--- config.mk ---
export PLATFORM = ihp-sg13g2
export DESIGN_NAME = mem_param
export DESIGN_NICKNAME = d
export VERILOG_FILES = /design/src/rtl/mem_param.sv
export SDC_FILE = /design/constraint.sdc
export NUM_CORES = 1
export LEC_CHECK = 0
export BUFFER_PORTS_ARGS = -buffer_cell sg13g2_buf_2
export CORE_MARGIN = 22
export CORE_UTILIZATION = 55
export DETAILED_ROUTE_END_ITERATION = 8
export PLACE_DENSITY = 0.83
export SYNTH_ARGS = -nofsm -noshare
export SYNTH_HDL_FRONTEND = slang
export SYNTH_SLANG_ARGS = --single-unit
--- constraint.sdc ---
create_clock -name Clk -period 2.3 [get_ports Clk]
set_input_delay 0.46 -clock Clk [delete_from_list [all_inputs] [get_ports Clk]]
set_output_delay 0.46 -clock Clk [all_outputs]
set_load 0.01 [all_outputs]
--- src/rtl/mem_param.sv ---
`default_nettype none
// ============================================================================
//  Module   : mem_param
//  Purpose  : Parametrised single-port synchronous RAM with a registered
//             read-valid strobe, write-first collisions, out-of-range
//             rejection and a hardware clear sequencer that zeroes the
//             array after reset or on request.
//  Revision : 1.0 - initial release
// ============================================================================
module mem_param #(
    parameter int DATA_W = 8,
    parameter int ADDR_W = 4,
    parameter int DEPTH  = 11
) (
    input  logic              Clk,
    input  logic              rst_n,
    input  logic              wr,
    input  logic              rd,
    input  logic [ADDR_W-1:0] addr,
    input  logic [DATA_W-1:0] Data_in,
    input  logic              clr_req,
    output logic [DATA_W-1:0] Data_out,
    output logic              rd_valid,
    output logic              busy,
    output logic              err
);

    localparam logic [0:0]        c_ST_IDLE   = 1'b0;
    localparam logic [0:0]        c_ST_CLEAR  = 1'b1;
    localparam logic [ADDR_W-1:0] c_PTR_LAST  = ADDR_W'(DEPTH - 1);
    localparam logic [ADDR_W:0]   c_DEPTH_EXT = (ADDR_W + 1)'(DEPTH);

    logic [DATA_W-1:0] r_mem [DEPTH];

    logic [0:0]        r_state;
    logic [0:0]        w_state_nxt;
    logic [ADDR_W-1:0] r_ptr;
    logic [ADDR_W-1:0] w_ptr_nxt;

    logic [DATA_W-1:0] r_dout;
    logic              r_valid;
    logic              r_err;
    logic              r_busy;

    logic              w_idle;
    logic              w_in_range;
    logic              w_do_wr;
    logic              w_do_rd;
    logic              w_reject;
    logic [DATA_W-1:0] w_rd_data;

    assign w_idle     = (r_state == c_ST_IDLE);
    // Extend by one bit so DEPTH == 2**ADDR_W compares correctly.
    assign w_in_range = ({1'b0, addr} < c_DEPTH_EXT);
    assign w_do_wr    = w_idle & wr & w_in_range;
    assign w_do_rd    = w_idle & rd & w_in_range;
    // Any access while clearing or outside the array is flagged.
    assign w_reject   = (wr | rd) & (~w_idle | ~w_in_range);
    // Single port: a simultaneous write targets the read address, so the
    // incoming data wins (write-first).
    assign w_rd_data  = wr ? Data_in : r_mem[addr];

    // State and clear pointer; reset restarts the clear from entry 0.
    always_ff @(posedge Clk or negedge rst_n) begin
        if (!rst_n) begin
            r_state <= c_ST_CLEAR;
            r_ptr   <= '0;
        end else begin
            r_state <= w_state_nxt;
            r_ptr   <= w_ptr_nxt;
        end
    end

    // Next-state logic for the clear sequencer.
    always_comb begin
        w_state_nxt = r_state;
        w_ptr_nxt   = r_ptr;
        case (r_state)
            c_ST_CLEAR: begin
                if (r_ptr == c_PTR_LAST) begin
                    w_state_nxt = c_ST_IDLE;
                    w_ptr_nxt   = '0;
                end else begin
                    w_ptr_nxt   = r_ptr + ADDR_W'(1);
                end
            end
            default: begin
                if (clr_req) begin
                    w_state_nxt = c_ST_CLEAR;
                    w_ptr_nxt   = '0;
                end
            end
        endcase
    end

    // Array write port: clear zeroes one entry per cycle, otherwise user writes.
    always_ff @(posedge Clk) begin
        if (rst_n) begin
            if (r_state == c_ST_CLEAR) begin
                r_mem[r_ptr] <= '0;
            end else if (w_do_wr) begin
                r_mem[addr] <= Data_in;
            end
        end
    end

    // Registered outputs: read data, valid strobe, error pulse and busy flag.
    always_ff @(posedge Clk or negedge rst_n) begin
        if (!rst_n) begin
            r_dout  <= '0;
            r_valid <= 1'b0;
            r_err   <= 1'b0;
            r_busy  <= 1'b1;
        end else begin
            r_valid <= w_do_rd;
            r_err   <= w_reject;
            r_busy  <= (w_state_nxt == c_ST_CLEAR);
            if (w_do_rd) begin
                r_dout <= w_rd_data;
            end
        end
    end

    assign Data_out = r_dout;
    assign rd_valid = r_valid;
    assign err      = r_err;
    assign busy     = r_busy;

endmodule
`default_nettype wire

==> results of run 1 <==
-- worst max-delay path: cells and delay by family (launching register included) --
family | cells | cell delay, ps
and+or+nand+nor | 3 | 700
muxes | 2 | 340
DFF | 1 | 250
buffers and inverters | 1 | 240
-- path summary, 6_finish.rpt --
check                           slack (ps)  depth (start not counted)                       to                  start
worst max-delay path                   640                          6    r_mem[8][0]$_DFFE_PP_         busy$_DFF_PN1_
worst min-delay path                   310                          2    r_mem[6][2]$_DFFE_PP_  r_mem[6][2]$_DFFE_PP_
worst max register to register         640                          6    r_mem[8][0]$_DFFE_PP_         busy$_DFF_PN1_
worst min register to register         310                          2    r_mem[6][2]$_DFFE_PP_  r_mem[6][2]$_DFFE_PP_
max in group asynchronous             1630                          2  Data_out[0]$_DFFE_PN0P_                  rst_n
min in group asynchronous              350                          1  Data_out[1]$_DFFE_PN0P_                  rst_n
-- metrics by stage --
stage | cell area, um^2 | setup WS, ps | hold WS (ps) | util (%)
CTS | 10610 | 616.9 | 303.0 | 62.97
finish | 10610 | 644.2 | 306.2 | 62.97
global route | 10610 | 501.1 | 301.6 | 62.97
floorplan | 10140 | 758.6 | 275.8 | -
detailed placement | 10160 | 316.8 | 291.6 | 60.35
global placement | 10160 | 351.9 | 288.3 | 60.35
-- cell families after synthesis --
logic type	after synthesis
AND/OR/NAND/NOR	114
multiplexers	105
flip-flops	103
buffers and inverters	69
AO/OA/AOI/OAI	61
XOR/XNOR	1
other	1
-- sequential cells by signal (all words and copies together), names as in the netlist --
register,count
r_mem,88
r_ptr,4
rd_valid,1
Data_out,8
err,1
busy,1
-- final cells by class --
cell class,instances,share of cell area [%]
Sequential cell,103,47.58
Multi-Input combinational cell,281,36.48
Tie cell,88,6.022
Timing Repair Buffer,53,4.123
Clock buffer,17,3.695
Inverter,32,1.642
Clock inverter,9,0.4619
-- where the power goes --
| part | switching [mW] | internal (mW) |
|---|---|---|
| registers | 0.151 | 2.92 |
| logic | 0.439 | 0.453 |
| clock network | 0.426 | 0.536 |
| total | 1.02 | 3.91 |
-- metal layers --
layer,global-route usage (%),part of all wire (%),up-vias,wire [um]
Metal1,-,-,1832,-
Metal3,11.47,43,113,7105
Metal2,19.26,52,1585,8691
Metal5,0,0.15,-,25
Metal4,0.2068,4.5,2,744
-- cell usage in the layout, fill, tap and decap left out --
cell type / netlist / routed
buf_4: 12 / 1
o21ai_1: 40 / 40
a21oi_1: 5 / 5
dfrbpq_1: 103 / 103
nor2_1: 17 / 17
mux2_1: 88 / 88
mux4_1: 16 / 16
or3_1: 1 / 1
nor4_2: 2 / 2
and2_1: 11 / 11
xnor2_1: 1 / 1
and3_1: 3 / 3
nand2b_1: 13 / 13
a22oi_1: 2 / 2
nand3_1: 12 / 12
buf_2: 5 / 29
mux2_2: 1 / 1
a21o_1: 13 / 13
nand2_1: 24 / 24
nand4_1: 1 / 1
and4_1: 1 / 1
tiehi: 1 / 88
nor2b_1: 5 / 5
a221oi_1: 1 / 1
nor3_1: 17 / 17
buf_1: 17 / 24
buf_8: 3 / 16
nand3b_1: 1 / 1
or2_1: 2 / 2
nor2_2: 4 / 4
inv_1: 32 / 41
==> impl_metrics.json, run 1 <==
{
  "grt_pass1_vias": 3755,
  "dpl.cell_count": 557,
  "end_kind": "register",
  "avgSynthCellArea_um2": 20.95,
  "slew_violations": 0,
  "die_area_mm2": 0.03080,
  "critPathMaxStageDelay_ps": 280,
  "critPathLaunchType": "register",
  "grt_overflow": 0,
  "synthFlopType": "dfrbpq_1",
  "leakagePower_nw": 447.4,
  "multi_input_area_mm2": 0.003868,
  "min_period_ps": 1656,
  "clkLatencyLatePin_ps": 330,
  "vias": 3532,
  "ant_nets": 0,
  "cts_setup_buffers": 0,
  "netlist_area_mm2": 0.009509,
  "finClkSkew_ps": 3.734,
  "fin_cells": 583,
  "antenna_found_initial": 0,
  "p_total_mw": 4.930,
  "wl_per_cell_um": 28.42,
  "start_util_pct": 56.46,
  "status": "finished, violations left",
  "yosysMostFrequentCell": "dfrbpq_1",
  "cap_violations": 0,
  "cp_max_fo": 7,
  "hold_violations": 0,
  "setup_tns_ps": 0,
  "numClockSinks": 103,
  "power_density_mw_per_mm2": 464.9,
  "viasPerCell": 6.058,
  "maxSlewHeadroom_pct": 80.68,
  "fillerInstances": 815,
  "die_width_um": 175.5,
  "synth-simple-area-share_pct": 10.70,
  "min_period_over_period_pct": 71.99,
  "clk_path_buf_depth": 2,
  "grt_util_all_layers_pct": 7.501,
  "drtIter0Drc": 171,
  "seq_area_mm2": 0.005046,
  "worstPathArrival_ps": 1870,
  "rows": 34,
  "drt_wl_total_mm": 16.57,
  "ir_drop_mv": 3.032,
  "antenna_cells": 0,
  "drc": 0,
  "fmax_mhz": 603.9,
  "h-tree-depth": 4,
  "synth_compound_area_share_pct": 6.410,
  "drv_fanout": 1,
  "postCtsHoldBufs": 0,
  "synth_top_area_share_pct": 53.06,
  "worstPathCellList": "and3_1, mux2_2, nand4_1, nor3_1, buf_2, mux2_1",
  "root_buffer": "buf_4",
  "ys_types": 31,
  "violations": "max-fanout violations",
  "synth_xor_area_share_pct": 0.1526,
  "synth_comb_area_leader": "multiplexers",
  "port_buffers": 27,
  "hpwl_mm": 12.63,
  "grt_pass1_wl_mm": 26.20,
  "fin_nets": 593,
  "required_ps": 2510,
  "setup.worst_path.class": "reg2reg",
  "coreArea_mm2": 0.01684,
  "synth_top_cells_by_area": "dfrbpq_1, mux2_1, mux4_1",
  "ctsResizeCount": 0,
  "drive_above_1_share_pct": 9.091,
  "worst_slew_pin_slew_ps": 484.3,
  "clk_pin_slew_ps": 40,
  "cts_tree": "built",
  "synthMuxAreaShare_pct": 23.41,
  "rsz0062_at_grt": "no",
  "io_pins": 28,
  "dieHeight_um": 175.5,
  "finalSetupViolCount": 0,
  "crit_path_top_delay_cell": "nor3_1",
  "seq_area_frac_synth_pct": 53.06,
  "routabilityCongestion": 0.4985,
  "holdCritPathClass": "reg2reg",
  "synthCells": 454,
  "synth_top_area_cell": "dfrbpq_1",
  "yosys_warnings": 1,
  "areaGrowthSynthToFinish_pct": 11.52,
  "nWellTaps": 0,
  "grt_max_degree": 17,
  "drtPass1Iterations": 4,
  "cts_buffers": 17,
  "synth_seq_cells": 103,
  "synth_commonest_cells": "dfrbpq_1, mux2_1, o21ai_1"
}
Note: power is estimated with default switching activity, not from simulation.
==> run 2: changes to the inputs <==
Settings changed: ABC_AREA set to 1, PLACE_DENSITY 0.83 to 0.86.
Clock period 2.3 ns to 1.41 ns, I/O delays scaled along.
==> impl_metrics.json, run 2 <==
{
  "status": "finished, violations left",
  "violations": "max-fanout violations",
  "cts_buffers": 17,
  "leakagePower_nw": 459.2,
  "synth_top_area_share_pct": 48.39,
  "p_total_mw": 8.383,
  "multi_input_area_mm2": 0.004398,
  "fin_nets": 958,
  "end_kind": "register",
  "synth_seq_cells": 103,
  "min_to": "busy$_DFF_PN1_",
  "fin_cells": 948,
  "clkLatencyLatePin_ps": 340,
  "ant_nets": 0,
  "h-tree-depth": 4,
  "grt_pass1_wl_mm": 31.99,
  "antenna_cells": 0,
  "finClkSkew_ps": 8.670,
  "grt_overflow": 0,
  "drc": 0,
  "drv_fanout": 1,
  "wl_per_cell_um": 21.53,
  "path_common_cell": "nand2_1",
  "maxSlewHeadroom_pct": 91.17,
  "drt_wl_total_mm": 20.41,
  "synthCells": 733,
  "seq_area_frac_synth_pct": 48.39,
  "fillerInstances": 974,
  "ys_types": 27,
  "power_density_mw_per_mm2": 684.9,
  "synth_top_cells_by_area": "dfrbpq_1, nand2_1, nand3_1",
  "final_common_cell": "nand2_1",
  "seq_area_mm2": 0.005048,
  "mostFrequentLayoutCells": "nand2_1, dfrbpq_1, nand3_1, tiehi, buf_1",
  "routabilityCongestion": 0.4931,
  "drive_above_1_share_pct": 14.87,
  "cp_max_fo": 8,
  "worstPathCellList": "nand3_1, buf_1, nand2_1, nand3_1, nor2_2, buf_8, nand2_2, nand2_1, nand2_1",
  "yosysMostFrequentCell": "nand2_1",
  "avgSynthCellArea_um2": 14.23,
  "hold_start": "clr_req",
  "holdCritPathClass": "in2reg",
  "min_period_over_period_pct": 92.70,
  "crit_path_top_delay_cell": "dfrbpq_2",
  "postCtsHoldBufs": 0,
  "grt_max_degree": 17,
  "setup.worst_path.class": "reg2reg",
  "path_buf_inv": 2,
  "setup_tns_ps": 0,
  "grt_util_all_layers_pct": 8.348,
  "grt_pass1_vias": 5111,
  "worstPathArrival_ps": 1520,
  "min_period_ps": 1307,
  "worst_slew_pin_slew_ps": 221.4,
  "cp_top_family": "simple AND/OR/NAND/NOR gates",
  "cap_violations": 0,
  "reg2reg_from": "busy$_DFF_PN1_",
  "antenna_found_initial": 0,
  "critPathLaunchType": "register",
  "critPathMaxStageDelay_ps": 210,
  "vias": 5259,
  "ir_drop_mv": 14.54,
  "synth_top_area_cell": "dfrbpq_1",
  "synth_commonest_cells": "nand2_1, dfrbpq_1, nand3_1",
  "cts_tree": "built",
  "start_util_pct": 55.82,
  "slew_violations": 0,
  "viasPerCell": 5.547,
  "final_core_util_pct": 65.52,
  "synthFlopType": "dfrbpq_1",
  "port_buffers": 27,
  "reg2reg_to": "r_mem[4][5]$_DFFE_PP_",
  "hold_violations": 0,
  "yosys_warnings": 1,
  "whs_ps": 90.79,
  "numClockSinks": 103,
  "fmax_mhz": 765.1,
  "dieHeight_um": 181.7,
  "reg2reg_setup_slack_ps": 100,
  "required_ps": 1630,
  "hpwl_mm": 15.91,
  "nWellTaps": 0,
  "areaGrowthSynthToFinish_pct": 17.38,
  "whs_path_depth": 2,
  "netlist_area_mm2": 0.01043,
  "regMostFlops": "r_mem",
  "finalSetupViolCount": 0,
  "drtIter0Drc": 301,
  "clk_path_buf_depth": 2,
  "drtPass1Iterations": 4,
  "die_width_um": 181.7,
  "rows": 36,
  "die_area_mm2": 0.03301,
  "largest_register_ffs": 88,
  "r2r_cells": 9,
  "coreArea_mm2": 0.01868,
  "clk_pin_slew_ps": 40,
  "dpl.cell_count": 917,
  "io_pins": 28,
  "root_buffer": "buf_4"
}
## run 2: cell count changes in the layout (fill, tap and decap cells not counted), moves of 21 or more
cell     before  now
mux2_1       88    1
nand2_2       0   37
buf_1        24   73
inv_1        41   62
nand2_1      24  230
nand3_1      12   98
buf_2        29   60
a21oi_1       5   48
## run 2: logic make-up after synthesis
group                  synth area share (%)
buffers and inverters                 9.501
other                               0.06960
AOI/OAI and AO/OA                     7.636
muxes                                0.1740
DFF                                   48.39
and+or+nand+nor                       34.23
## run 2: per-layer routing
| metal | GRT usage (%) | vias up | wire length (um) |
|---|---|---|---|
| Metal5 | 0 | - | 24 |
| Metal4 | 0.2587 | 4 | 1124 |
| Metal3 | 12.99 | 206 | 8673 |
| Metal2 | 21.11 | 2290 | 10580 |
| Metal1 | - | 2759 | - |
## run 2: through the flow
| stage | cell area [um^2] | setup slack [ps] |
|---|---|---|
| after floorplan | 11060 | 11.31 |
| after global placement | 11730 | -131.6 |
| after detailed placement | 11730 | -163.0 |
| after CTS | 12170 | 35.14 |
| after global routing | 12240 | -9.933 |
| final | 12240 | 102.9 |
## run 2: repair_timing
item | CTS | global route
endpoints found under the hold margin | 0 | 0
endpoints found under the setup margin | 0 | 82
setup buffers | 0 | 5
gates resized for setup | 0 | 7
## run 2: worst max-delay path by stage
| stage | endpoint | slack (ps) | cells past startpoint | from |
|---|---|---|---|---|
| finish | r_mem[4][5]$_DFFE_PP_ | 100 | 9 | busy$_DFF_PN1_ |
| global route | r_mem[7][6]$_DFFE_PP_ | -10 | 11 | busy$_DFF_PN1_ |
| CTS | r_mem[0][7]$_DFFE_PP_ | 40 | 9 | busy$_DFF_PN1_ |
| detailed placement | r_mem[2][0]$_DFFE_PP_ | -160 | 11 | addr[1] |
| global placement | r_mem[2][0]$_DFFE_PP_ | -130 | 11 | addr[1] |
| floorplan | r_mem[7][6]$_DFFE_PP_ | 10 | 13 | addr[0] |
## run 2: area by class of cell
type / count / share of cell area (%)
Sequential cell: 103 / 41.24
Clock inverter: 9 / 0.4002
Tie cell: 88 / 5.218
Inverter: 57 / 2.624
Clock buffer: 17 / 3.202
Timing Repair Buffer: 150 / 11.38
Multi-Input combinational cell: 524 / 35.93
## run 2: worst register-to-register path: stages, from the launching register on
cell      delay (ps)
dfrbpq_2         210
nand3_1          120
buf_1            110
nand2_1           60
nand3_1          170
nor2_2           150
buf_8            120
nand2_2          130
nand2_1           60
nand2_1           60
## run 2: report_power, final
group | internal [mW] | switching, mW | total, mW
combinational | 0.754 | 1.16 | 1.92
sequential | 4.65 | 0.195 | 4.85
clock | 0.876 | 0.740 | 1.62
total | 6.28 | 2.10 | 8.38
